**config.mk**
```make
export PLATFORM = asap7
export DESIGN_NAME = gcd_32_flat
export DESIGN_NICKNAME = d
export VERILOG_FILES = /design/src/rtl/gcd_32_if.sv /design/src/rtl/gcd_32.sv /design/src/flat_wrapper.sv
export SDC_FILE = /design/constraint.sdc
export NUM_CORES = 1
export LEC_CHECK = 0
export ABC_AREA = 1
export BUFFER_PORTS_ARGS = -buffer_cell BUFx2_ASAP7_75t_R
export CAP_MARGIN = 10
export CORE_ASPECT_RATIO = 0.7
export CORE_UTILIZATION = 55
export CORNER = BC
export DETAILED_ROUTE_END_ITERATION = 8
export GPL_ROUTABILITY_DRIVEN = 0
export PLACE_DENSITY_LB_ADDON = 0.25
export SYNTH_ARGS = -nofsm -noshare
export SYNTH_HDL_FRONTEND = slang
export SYNTH_SLANG_ARGS = --single-unit
```
**constraint.sdc**
```tcl
# times in ps, capacitances in fF
create_clock -name clk -period 699 [get_ports clk]
set_input_delay 69.9 -clock clk [delete_from_list [all_inputs] [get_ports clk]]
set_output_delay 69.9 -clock clk [all_outputs]
set_load 0.5 [all_outputs]
```
**src/rtl/gcd_32_if.sv**
```systemverilog
// gcd_32_if: start/done handshake bundle for the gcd_32 engine.
//   start, a_in, b_in : request and operand pair (master -> slave)
//   busy, done, gcd_out : status and result (slave -> master)
//   cycles : run-cycle count of the last computation, only with GCD_CYCLE_CNT_EN
interface gcd_32_if #(parameter int WIDTH = 32);
    logic             start;
    logic [WIDTH-1:0] a_in;
    logic [WIDTH-1:0] b_in;
    logic             busy;
    logic             done;
    logic [WIDTH-1:0] gcd_out;
`ifdef GCD_CYCLE_CNT_EN
    logic [WIDTH-1:0] cycles;
    modport master (output start, a_in, b_in, input busy, done, gcd_out, cycles);
    modport slave  (input start, a_in, b_in, output busy, done, gcd_out, cycles);
`else
    modport master (output start, a_in, b_in, input busy, done, gcd_out);
    modport slave  (input start, a_in, b_in, output busy, done, gcd_out);
`endif
endinterface

```
**src/rtl/gcd_32.sv**
```systemverilog
// gcd_32: iterative subtraction GCD engine driving a 32-bit ripple subtractor.
//   clk, rst : clock and asynchronous active-high reset
//   bus      : gcd_32_if slave (start/a_in/b_in in, busy/done/gcd_out out)
//   GCD_CYCLE_CNT_EN : when defined, adds a saturating run counter on bus.cycles
module subt_32 (
    input  logic [31:0] A,
    input  logic [31:0] B,
    output logic [31:0] op
);
    logic [31:0] bw;
    assign bw[0] = 1'b0;
    for (genvar i = 0; i < 32; i++) begin : g_bit
        assign op[i] = A[i] ^ B[i] ^ bw[i];
        if (i < 31) begin : g_bw
            assign bw[i+1] = (~A[i] & B[i]) | (~(A[i] ^ B[i]) & bw[i]);
        end
    end
endmodule

module gcd_32 #(
    parameter int WIDTH = 32
) (
    input logic     clk,
    input logic     rst,
    gcd_32_if.slave bus
);
    localparam logic [1:0] IDLE = 2'd0;
    localparam logic [1:0] RUN  = 2'd1;
    localparam logic [1:0] DONE = 2'd2;

    logic [1:0]       state;
    logic [WIDTH-1:0] ra, rb, gout, mx, mn, op;
    logic             gt, fin;

    // Larger operand is always the minuend so the difference never wraps.
    assign gt  = ra > rb;
    assign mx  = gt ? ra : rb;
    assign mn  = gt ? rb : ra;
    assign fin = (ra == '0) || (rb == '0) || (ra == rb);

    subt_32 u_sub (.A(mx), .B(mn), .op(op));

    assign bus.busy    = state == RUN;
    assign bus.done    = state == DONE;
    assign bus.gcd_out = gout;

    always_ff @(posedge clk or posedge rst) begin
        if (rst) begin
            state <= IDLE;
            ra    <= '0;
            rb    <= '0;
            gout  <= '0;
        end else if (state == IDLE) begin
            if (bus.start) begin
                ra    <= bus.a_in;
                rb    <= bus.b_in;
                state <= RUN;
            end
        end else if (state == RUN) begin
            if (fin) begin
                gout  <= ra | rb;
                state <= DONE;
            end else if (gt) begin
                ra <= op;
            end else begin
                rb <= op;
            end
        end else begin
            state <= IDLE;
        end
    end

`ifdef GCD_CYCLE_CNT_EN
    logic [WIDTH-1:0] cnt, cnt_inc, cyc;
    assign cnt_inc    = &cnt ? cnt : cnt + 1'b1;
    assign bus.cycles = cyc;

    // The terminating RUN cycle is counted too, so the copy takes the incremented value.
    always_ff @(posedge clk or posedge rst) begin
        if (rst) begin
            cnt <= '0;
            cyc <= '0;
        end else if (state == IDLE && bus.start) begin
            cnt <= '0;
        end else if (state == RUN) begin
            cnt <= cnt_inc;
            if (fin) cyc <= cnt_inc;
        end
    end
`endif
endmodule

```
**src/flat_wrapper.sv**
```systemverilog
// flat-port wrapper written by rule: the top's interface ports become plain ports
module gcd_32_flat 
#(
    parameter int WIDTH = 32
)
  (clk, rst, bus_start, bus_a_in, bus_b_in, bus_busy, bus_done, bus_gcd_out);
  gcd_32_if #(.WIDTH(WIDTH)) bus_i ();
  input logic clk;
  input logic rst;
  input wire logic [$bits(bus_i.start)-1:0] bus_start;
  input wire logic [$bits(bus_i.a_in)-1:0] bus_a_in;
  input wire logic [$bits(bus_i.b_in)-1:0] bus_b_in;
  output wire logic [$bits(bus_i.busy)-1:0] bus_busy;
  output wire logic [$bits(bus_i.done)-1:0] bus_done;
  output wire logic [$bits(bus_i.gcd_out)-1:0] bus_gcd_out;
  assign bus_i.start = bus_start;
  assign bus_i.a_in = bus_a_in;
  assign bus_i.b_in = bus_b_in;
  assign bus_busy = bus_i.busy;
  assign bus_done = bus_i.done;
  assign bus_gcd_out = bus_i.gcd_out;
  gcd_32 #(.WIDTH(WIDTH)) u_core (.clk(clk), .rst(rst), .bus(bus_i));
endmodule
```
==> run_results.csv, run 1 <==
group,metric,value,unit
run_status,status,"finished clean",
synthesis,synth_top_flop_cell,"DFFASRHQNx1",
clock_network,path_clk_slew,24,ps
timing,finalHoldViolCount,0,
synthesis,synth-adder-area-share,0,
die,start_util,0.561,
critical_path,critPathBufInv,1,
routing,drt_wl_total,2350,um
finish,final_cell_mix,"144 x INVx1, 141 x AOI21x1, 101 x BUFx2",
die,die_w,19.3,um
finish,syn2layout_area_growth,11.9,%
critical_path,critPathLaunchType,"flop",
timing,fmaxAchievable,1500,MHz
critical_path,endpoint_kind,"flop",
routing,drtPass1Iterations,4,
clock_network,cts_num_sinks,98,
synthesis,synthXorXnorAreaFrac,0.0555,
clock_network,cts_buffers,9,
finish,antenna_cells,0,
clock_network,ctsLongestPathBuffers,2,
timing,slew_headroom,0.380,
synthesis,synth_compound_area_frac,0.360,
synthesis,yosysWarnings,1,
routing,via_per_inst,7.38,
synthesis,yosysSeqAreaShare,0.324,
timing,setup_viol,0,
clock_network,clock-root-buffer,"BUFx4",
critical_path,rr_startpoint,"u_core.ra[22]",
critical_path,cp_data_arrival_time,705,ps
global_route,grt_max_degree,62,
synthesis,netlist-cell-type-count,35,
critical_path,cpPeakStageDelay,60,ps
die,rows,44,
synthesis,ys_async_sr_fraction,1.00,
run,drv_cap,0,
synthesis,yosys-top-cells-area,"DFFASRHQNx1 32%, AOI21x1 14%, OAI21x1 8.7%",
routing,drt_iter0_markers,180,
timing,period_needed,668,ps
synthesis,syn_avg_cell_area,0.128,um^2
clock_network,cts_tree,"done",
routing,drc_errors,0,
timing,worst_slew_pin_slew,198,ps
global_route,grt_pass1_wl,3730,um
critical_path,regToRegSetupSlack,31,ps
timing,fin_tns_setup,0,ps
placed_design,io_buffer_count,100,
synthesis,yosysTopAreaCell,"DFFASRHQNx1",
global_route,overflow,0,
synthesis,synth_top_area_frac,0.324,
synthesis,ys_ff_latch,98,
clock_network,clock_latency,52,ps
finish,final_common_cell,"INVx1",
die,die_area,271,um^2
global_route,grt_pass1_vias,7608,
timing,rsz0062_at_grt,"false",
critical_path,cp.required,736,ps
synthesis,synth_comb_area_leader,"compound AO/OA/AOI/OAI gates",
critical_path,critPathTopFamily,"compound AO/OA/AOI/OAI gates",
routing,antenna_left,0,
critical_path,rr_worst_depth,41,
critical_path,worstPathMaxFanout,9,
finish,drive_gt1_frac,0.214,
clock_network,h-tree-depth,3,
critical_path,crit_top_cell,"OAI21x1",
placed_design,dp_hpwl,1790,um
finish,finalNetCount,1141,
global_route,grt_use_total,0.107,
timing,slew_viol_final,0,
timing,final.period_utilization,0.956,
die,ios,101,
die,dieHeight,14.1,um
synthesis,synthSimpleGateAreaFrac,0.164,
min_path,min_to,"u_core.ra[7]",
critical_path,r2r_end,"u_core.ra[29]",
synthesis,synthCells,896,
routing,route.vias.total,8607,
min_path,hold_depth,3,
critical_path,slowest_stage,"DFFASRHQNx1",
timing,skew,4.55,ps
synthesis,synth_area,115,um^2
critical_path,crit_type,"flop to flop",
min_path,hold_class,"input pin to flop",
min_path,worstHoldStart,"bus_a_in[7]",
die,coreArea,205,um^2
routing,wl_per_cell,2.01,um
[repair_timing]
| action | 4_1_cts | 5_1_grt |
|---|---|---|
| endpoints found under the setup margin | 0 | 4 |
| hold buffers | 0 | 0 |
| setup buffers | 0 | 3 |
| hold endpoints to repair | 0 | 0 |
| gates resized for setup | 0 | 0 |
[cell type report]
cell class,count,area (um^2)
timing repair buffer,123,9.36
fill,1128,76.2
tie,98,4.29
clock inverter,4,0.394
inverter,152,6.78
sequential,98,37.1
multi-input combinational,592,66.5
tap,88,2.57
clock buffer,12,1.40
[sequential cells by signal, summed over array words and instances, names as in the netlist]
register            flops
u_core.bus.gcd_out     32
u_core.ra              32
u_core.rb              32
u_core.state            2
[worst reg2reg max path, delay by kind of cell (launching register included)]
family | cells | stage delay [ps]
AOI/OAI and AO/OA | 30 | 417
xor gates and xnor gates | 1 | 37
buffers and inverters | 1 | 11
DFF | 1 | 60
and+or+nand+nor | 9 | 128
[routing by layer]
layer  routed length (um)  vias to the layer above  track usage
M7                      0                        -            0
M3                   1020                      530        0.186
M6                      0                        0            0
M2                   1000                     4761        0.292
M5                     50                        2       0.0202
M4                    278                       66       0.0306
M1                      -                     3248            -
[logic make-up (layout without fill, tap and decap cells)]
group,after synthesis,in the layout
AOI/OAI and AO/OA,350,350
buffers and inverters,205,291
and+or+nand+nor,203,203
DFF,98,98
xor gates and xnor gates,39,39
other,1,98
[synthesized netlist by cell type, types with 10 or more instances]
| cell type | instances |
|---|---|
| OA21x2 | 34 |
| AND4x1 | 10 |
| AOI21x1 | 141 |
| INVx1 | 147 |
| XNOR2x2 | 19 |
| AO21x1 | 28 |
| XOR2x2 | 12 |
| NAND2x1 | 48 |
| OAI21x1 | 86 |
| AND2x2 | 12 |
| NOR2x1 | 51 |
| AND3x1 | 61 |
| DFFASRHQNx1 | 98 |
| AOI22x1 | 59 |
| BUFx2 | 38 |
[through the flow]
stage / hold slack, ps / instances / instance area (um^2) / utilization / setup WS (ps)
floorplan: 38.1 / 993 / 119 / - / 75.1
global placement: 39.2 / 1148 / 126 / 0.617 / 44.9
detailed placement: 39.5 / 1148 / 126 / 0.617 / 34.6
CTS: 28.7 / 1164 / 128 / 0.626 / 32.0
global route: 26.8 / 1167 / 128 / 0.627 / 1.15
finish: 29.1 / 1167 / 128 / 0.627 / 30.7
[worst max-delay path by stage]
stage / start / to / slack (ps) / cells past startpoint
floorplan: u_core.ra[14] / u_core.ra[29] / 75 / 42
global placement: u_core.ra[14] / u_core.ra[29] / 45 / 42
detailed placement: u_core.ra[14] / u_core.ra[29] / 35 / 42
CTS: u_core.ra[14] / u_core.rb[29] / 32 / 42
global route: u_core.ra[22] / u_core.ra[29] / 1 / 41
finish: u_core.ra[22] / u_core.ra[29] / 31 / 41
Power of run 1 is not shown: default switching activity piles up to over one toggle a cycle in this logic, so the estimate is an artifact.
==> inputs of run 2 (changes only) <==
--- a/config.mk
+++ b/config.mk
@@ -11,9 +11,12 @@
 export CORE_ASPECT_RATIO = 0.7
 export CORE_UTILIZATION = 55
 export CORNER = BC
+export CTS_BUF_LIST = BUFx2_ASAP7_75t_R BUFx4_ASAP7_75t_R BUFx8_ASAP7_75t_R
 export DETAILED_ROUTE_END_ITERATION = 8
 export GPL_ROUTABILITY_DRIVEN = 0
+export GPL_TIMING_DRIVEN = 0
 export PLACE_DENSITY_LB_ADDON = 0.25
+export SETUP_SLACK_MARGIN = 50.0
 export SYNTH_ARGS = -nofsm -noshare
 export SYNTH_HDL_FRONTEND = slang
 export SYNTH_SLANG_ARGS = --single-unit
==> run 2 against run 1 <==
Non-clock buffer count up 141. Via count increased by 10%. Worst hold slack worse by 0.59 ps. Maximum frequency is 2.6% higher. Clock skew hardly changed. Sequential cell count did not move. Largest cell class unchanged.
==> run_results.csv, run 2 (synthesized netlist as in run 1, its figures left out) <==
group,metric,value,unit
min_path,worstHoldStart,"bus_b_in[6]",
finish,antenna_cells,0,
critical_path,critPathLaunchType,"flop",
routing,antenna_left,0,
finish,syn2layout_area_growth,22.9,%
clock_network,cts_buffers,9,
clock_network,clock_latency,53,ps
critical_path,rr_worst_depth,42,
critical_path,rr_startpoint,"u_core.ra[14]",
timing,whs,28.5,ps
timing,fmaxAchievable,1540,MHz
timing,slew_headroom,0.735,
finish,final_cell_mix,"143 x INVx1, 141 x AOI21x1, 137 x BUFx2",
critical_path,cp_data_arrival_time,689,ps
die,die_w,19.3,um
routing,via_per_inst,7.25,
critical_path,regToRegSetupSlack,48,ps
timing,skew,4.56,ps
clock_network,postCtsHoldBufs,0,
routing,route.vias.total,9479,
global_route,grt_use_total,0.122,
global_route,grt_pass1_vias,8115,
clock_network,cts_num_sinks,98,
clock_network,path_clk_slew,24,ps
placed_design,dp_hpwl,2010,um
critical_path,crit_start,"u_core.ra[14]",
clock_network,cts_tree,"done",
clock_network,ctsLongestPathBuffers,2,
run_status,status,"finished clean",
timing,setup_viol,0,
die,die_area,271,um^2
critical_path,endpoint_kind,"flop",
timing,finalHoldViolCount,0,
die,ios,101,
critical_path,cp.required,737,ps
finish,drive_gt1_frac,0.308,
global_route,grt_pass1_wl,4170,um
timing,rsz0062_at_grt,"true",
critical_path,crit_type,"flop to flop",
timing,fin_tns_setup,0,ps
min_path,hold_class,"input pin to flop",
min_path,hold_depth,3,
global_route,grt_max_degree,40,
placed_design,io_buffer_count,100,
finish,fillers,1084,
routing,wl_per_cell,2.09,um
run,drv_cap,0,
clock_network,h-tree-depth,3,
timing,final.period_utilization,0.932,
die,start_util,0.561,
routing,drtPass1Iterations,4,
die,coreArea,205,um^2
global_route,overflow,0,
critical_path,slowest_stage,"DFFASRHQNx1",
finish,finalNetCount,1282,
finish,final_common_cell,"INVx1",
critical_path,r2r_end,"u_core.rb[29]",
die,dieHeight,14.1,um
clock_network,clock-root-buffer,"BUFx4",
critical_path,crit_top_cell,"OAI21x1",
critical_path,worstPathMaxFanout,6,
routing,drc_errors,0,
timing,period_needed,651,ps
min_path,min_to,"u_core.rb[6]",
die,rows,44,
timing,worst_slew_pin_slew,84.9,ps
routing,drt_wl_total,2730,um
critical_path,cpPeakStageDelay,52,ps
timing,slew_viol_final,0,
routing,drt_iter0_markers,290,
==> run 2: layout make-up <==
cell class,instances,area [um^2],share of cell area
clock inverter,5,0.452,0.00320
clock buffer,10,0.991,0.00703
inverter,152,6.79,0.0482
timing repair buffer,211,17.5,0.124
multi-input combinational,592,66.6,0.473
buffer,53,4.69,0.0333
sequential,98,37.1,0.263
tap,88,2.57,0.0182
tie,98,4.29,0.0304
==> run 2: metrics by stage <==
stage	util	instance area (um^2)	cells	setup WS (ps)
2_1_floorplan	-	119	993	75.1
3_3_place_gp	0.630	129	1181	33.5
3_5_place_dp	0.633	130	1183	27.3
4_1_cts	0.654	134	1229	50.5
5_1_grt	0.689	141	1307	27.8
6_report	0.689	141	1307	47.8
==> run 2: how the worst max path moves through the flow <==
stage                    end  depth (start not counted)
6_report       u_core.rb[29]                         42
4_1_cts        u_core.ra[29]                         42
2_1_floorplan  u_core.ra[29]                         42
3_5_place_dp   u_core.rb[30]                         43
3_3_place_gp   u_core.ra[29]                         42
5_1_grt        u_core.rb[30]                         42
==> run 2: metal layers <==
metal	routed length, um	track usage	share of wire	vias up
M1	-	-	-	3527
M2	1060	0.327	0.39	5131
M3	1200	0.215	0.44	754
M4	415	0.0373	0.15	67
M5	54	0.0202	0.020	0
M6	0	0	0	0
M7	0	0	0	-
==> run 2: repair_timing <==
item	CTS	global route
pin swaps	2	43
gates resized for setup	3	12
setup buffers	31	78
setup endpoints to repair	10	10
==> run 2: critical path, delay by kind of cell (launching register included) <==
| family | cells | cell delay [ps] |
|---|---|---|
| AO/OA/AOI/OAI | 30 | 414 |
| buffers and inverters | 3 | 31 |
| AND/OR/NAND/NOR | 8 | 104 |
| XOR/XNOR | 1 | 26 |
| flip-flops | 1 | 52 |
Power of run 2 is left out for the same reason.
==> inputs of run 3 (changes only) <==
==> constraint.sdc (replaced) <==
# times in ps, capacitances in fF
create_clock -name clk -period 536 [get_ports clk]
set_input_delay 53.6 -clock clk [delete_from_list [all_inputs] [get_ports clk]]
set_output_delay 53.6 -clock clk [all_outputs]
set_load 0.5 [all_outputs]
==> run 3 against run 2 <==
The run now ends with setup timing unresolved. Via count rose by 0.19%. Non-clock buffer count rose by 12. First-iteration DRC count fell by 25%. Largest cell class unchanged. Clock skew rose by 1.2 ps. Sequential share of layout area fell by 0.25 points. Die area did not move. Design area rose by 0.94%.
==> run_results.csv, run 3 (synthesized netlist as in run 1, its figures left out) <==
group,metric,value,unit
run_status,status,"finished with violations",
run_status,violations,"setup timing",
critical_path,crit_top_cell,"AOI21x1",
clock_network,cts_tree,"done",
placed_design,placed_cell_area,130,um^2
routing,route.vias.total,9497,
critical_path,crit_type,"flop to flop",
timing,rsz0062_at_grt,"true",
global_route,grt_use_total,0.126,
die,start_util,0.561,
critical_path,worstPathMaxFanout,6,
clock_network,ctsLongestPathBuffers,2,
routing,wl_per_cell,2.09,um
die,die_w,19.3,um
routing,drt_wl_total,2760,um
timing,slew_viol_final,0,
routing,via_per_inst,7.19,
clock_network,cts_num_sinks,98,
clock_network,postCtsHoldBufs,0,
critical_path,cp.required,578,ps
timing,slew_headroom,0.695,
clock_network,path_clk_slew,26,ps
finish,final_common_cell,"INVx1",
clock_network,clock_latency,54,ps
die,ios,101,
routing,wl_m2,1040,um
critical_path,rr_worst_depth,41,
timing,final.period_utilization,1.17,
finish,finalNetCount,1294,
global_route,overflow,0,
run,drv_cap,0,
routing,antenna_left,0,
timing,period_needed,627,ps
clock_network,cts_buffers,9,
routing,routed-wl-m4,433,um
critical_path,cp_data_arrival_time,668,ps
critical_path,endpoint_kind,"flop",
min_path,hold_class,"input pin to flop",
global_route,grt_pass1_vias,8546,
timing,fin_tns_setup,-1216,ps
critical_path,cpPeakStageDelay,60,ps
timing,skew,5.74,ps
critical_path,r2r_end,"u_core.rb[31]",
finish,syn2layout_area_growth,24.0,%
timing,whs,11.0,ps
timing,worst_slew_pin_slew,97.5,ps
finish,stdcell_area,142,um^2
placed_design,dp_hpwl,2030,um
global_route,grt_max_degree,40,
timing,worst_slack,-90.8,ps
routing,drc_errors,0,
finish,final_cell_mix,"143 x INVx1, 141 x AOI21x1, 137 x BUFx2",
clock_network,h-tree-depth,3,
die,coreArea,205,um^2
finish,antenna_cells,0,
timing,fmaxAchievable,1600,MHz
timing,finalHoldViolCount,0,
critical_path,critPathLaunchType,"flop",
critical_path,slowest_stage,"DFFASRHQNx1",
routing,drtPass1Iterations,3,
critical_path,rr_startpoint,"u_core.ra[31]",
die,dieHeight,14.1,um
routing,drt_iter0_markers,217,
routing,maxUsedRoutingLayer,"M5",
clock_network,clock-root-buffer,"BUFx4",
global_route,grt_pass1_wl,4300,um
placed_design,io_buffer_count,100,
critical_path,endpoint,"u_core.rb[31]",
critical_path,regToRegSetupSlack,-91,ps
die,die_area,271,um^2
critical_path,crit_start,"u_core.ra[31]",
finish,drive_gt1_frac,0.317,
die,rows,44,
timing,setup_viol,22,
routing,m3_wirelength,1230,um
## run 3: cell types whose count changed in the layout (fill, tap and decap cells not counted), sizes merged
cell | before | now
BUF | 274 | 288
INV | 157 | 156
## run 3: metal layers
metal / global-route usage / vias to the layer above
M1: - / 3556
M2: 0.318 / 5124
M3: 0.233 / 751
M4: 0.0449 / 66
M5: 0.0219 / 0
M6: 0 / 0
M7: 0 / -
## run 3: timing repair
item                                    CTS  global route
endpoints found under the setup margin   32            30
gates resized for setup                  10             2
setup buffers                            90            31
pin swaps                                26            20
## run 3: area by class of cell
type | count | area [um^2]
Multi-Input combinational cell | 592 | 66.7
Fill cell | 1107 | 62.3
Sequential cell | 98 | 37.1
Timing Repair Buffer | 223 | 18.6
Inverter | 152 | 6.79
Buffer | 53 | 4.55
Tie cell | 98 | 4.29
Tap cell | 88 | 2.57
Clock buffer | 12 | 1.34
Clock inverter | 4 | 0.394
## run 3: worst min-delay path by stage
stage               depth (start not counted)                    from                      to  slack [ps]
CTS                                         3             bus_b_in[8]            u_core.rb[8]          12
global route                                3             bus_b_in[6]            u_core.rb[6]          10
floorplan                                   1  u_core.bus.gcd_out[11]  u_core.bus.gcd_out[11]          38
detailed placement                          1  u_core.bus.gcd_out[22]  u_core.bus.gcd_out[22]          39
finish                                      3             bus_b_in[8]            u_core.rb[8]          11
global placement                            1  u_core.bus.gcd_out[10]  u_core.bus.gcd_out[10]          39
## run 3: worst max-delay path: cells and delay by family (launching register included)
family,cells,cell delay (ps)
AOI/OAI and AO/OA,33,409
xor gates and xnor gates,1,34
buffers and inverters,2,32
DFF,1,60
and+or+nand+nor,5,72
## run 3: metrics by stage
stage	std cells	setup WS [ps]	utilization
2_1_floorplan	993	-77.9	-
3_3_place_gp	1181	-117	0.630
3_5_place_dp	1183	-125	0.634
4_1_cts	1289	-84.5	0.682
5_1_grt	1320	-112	0.696
6_report	1320	-90.8	0.696
Power of run 3 is left out for the same reason.
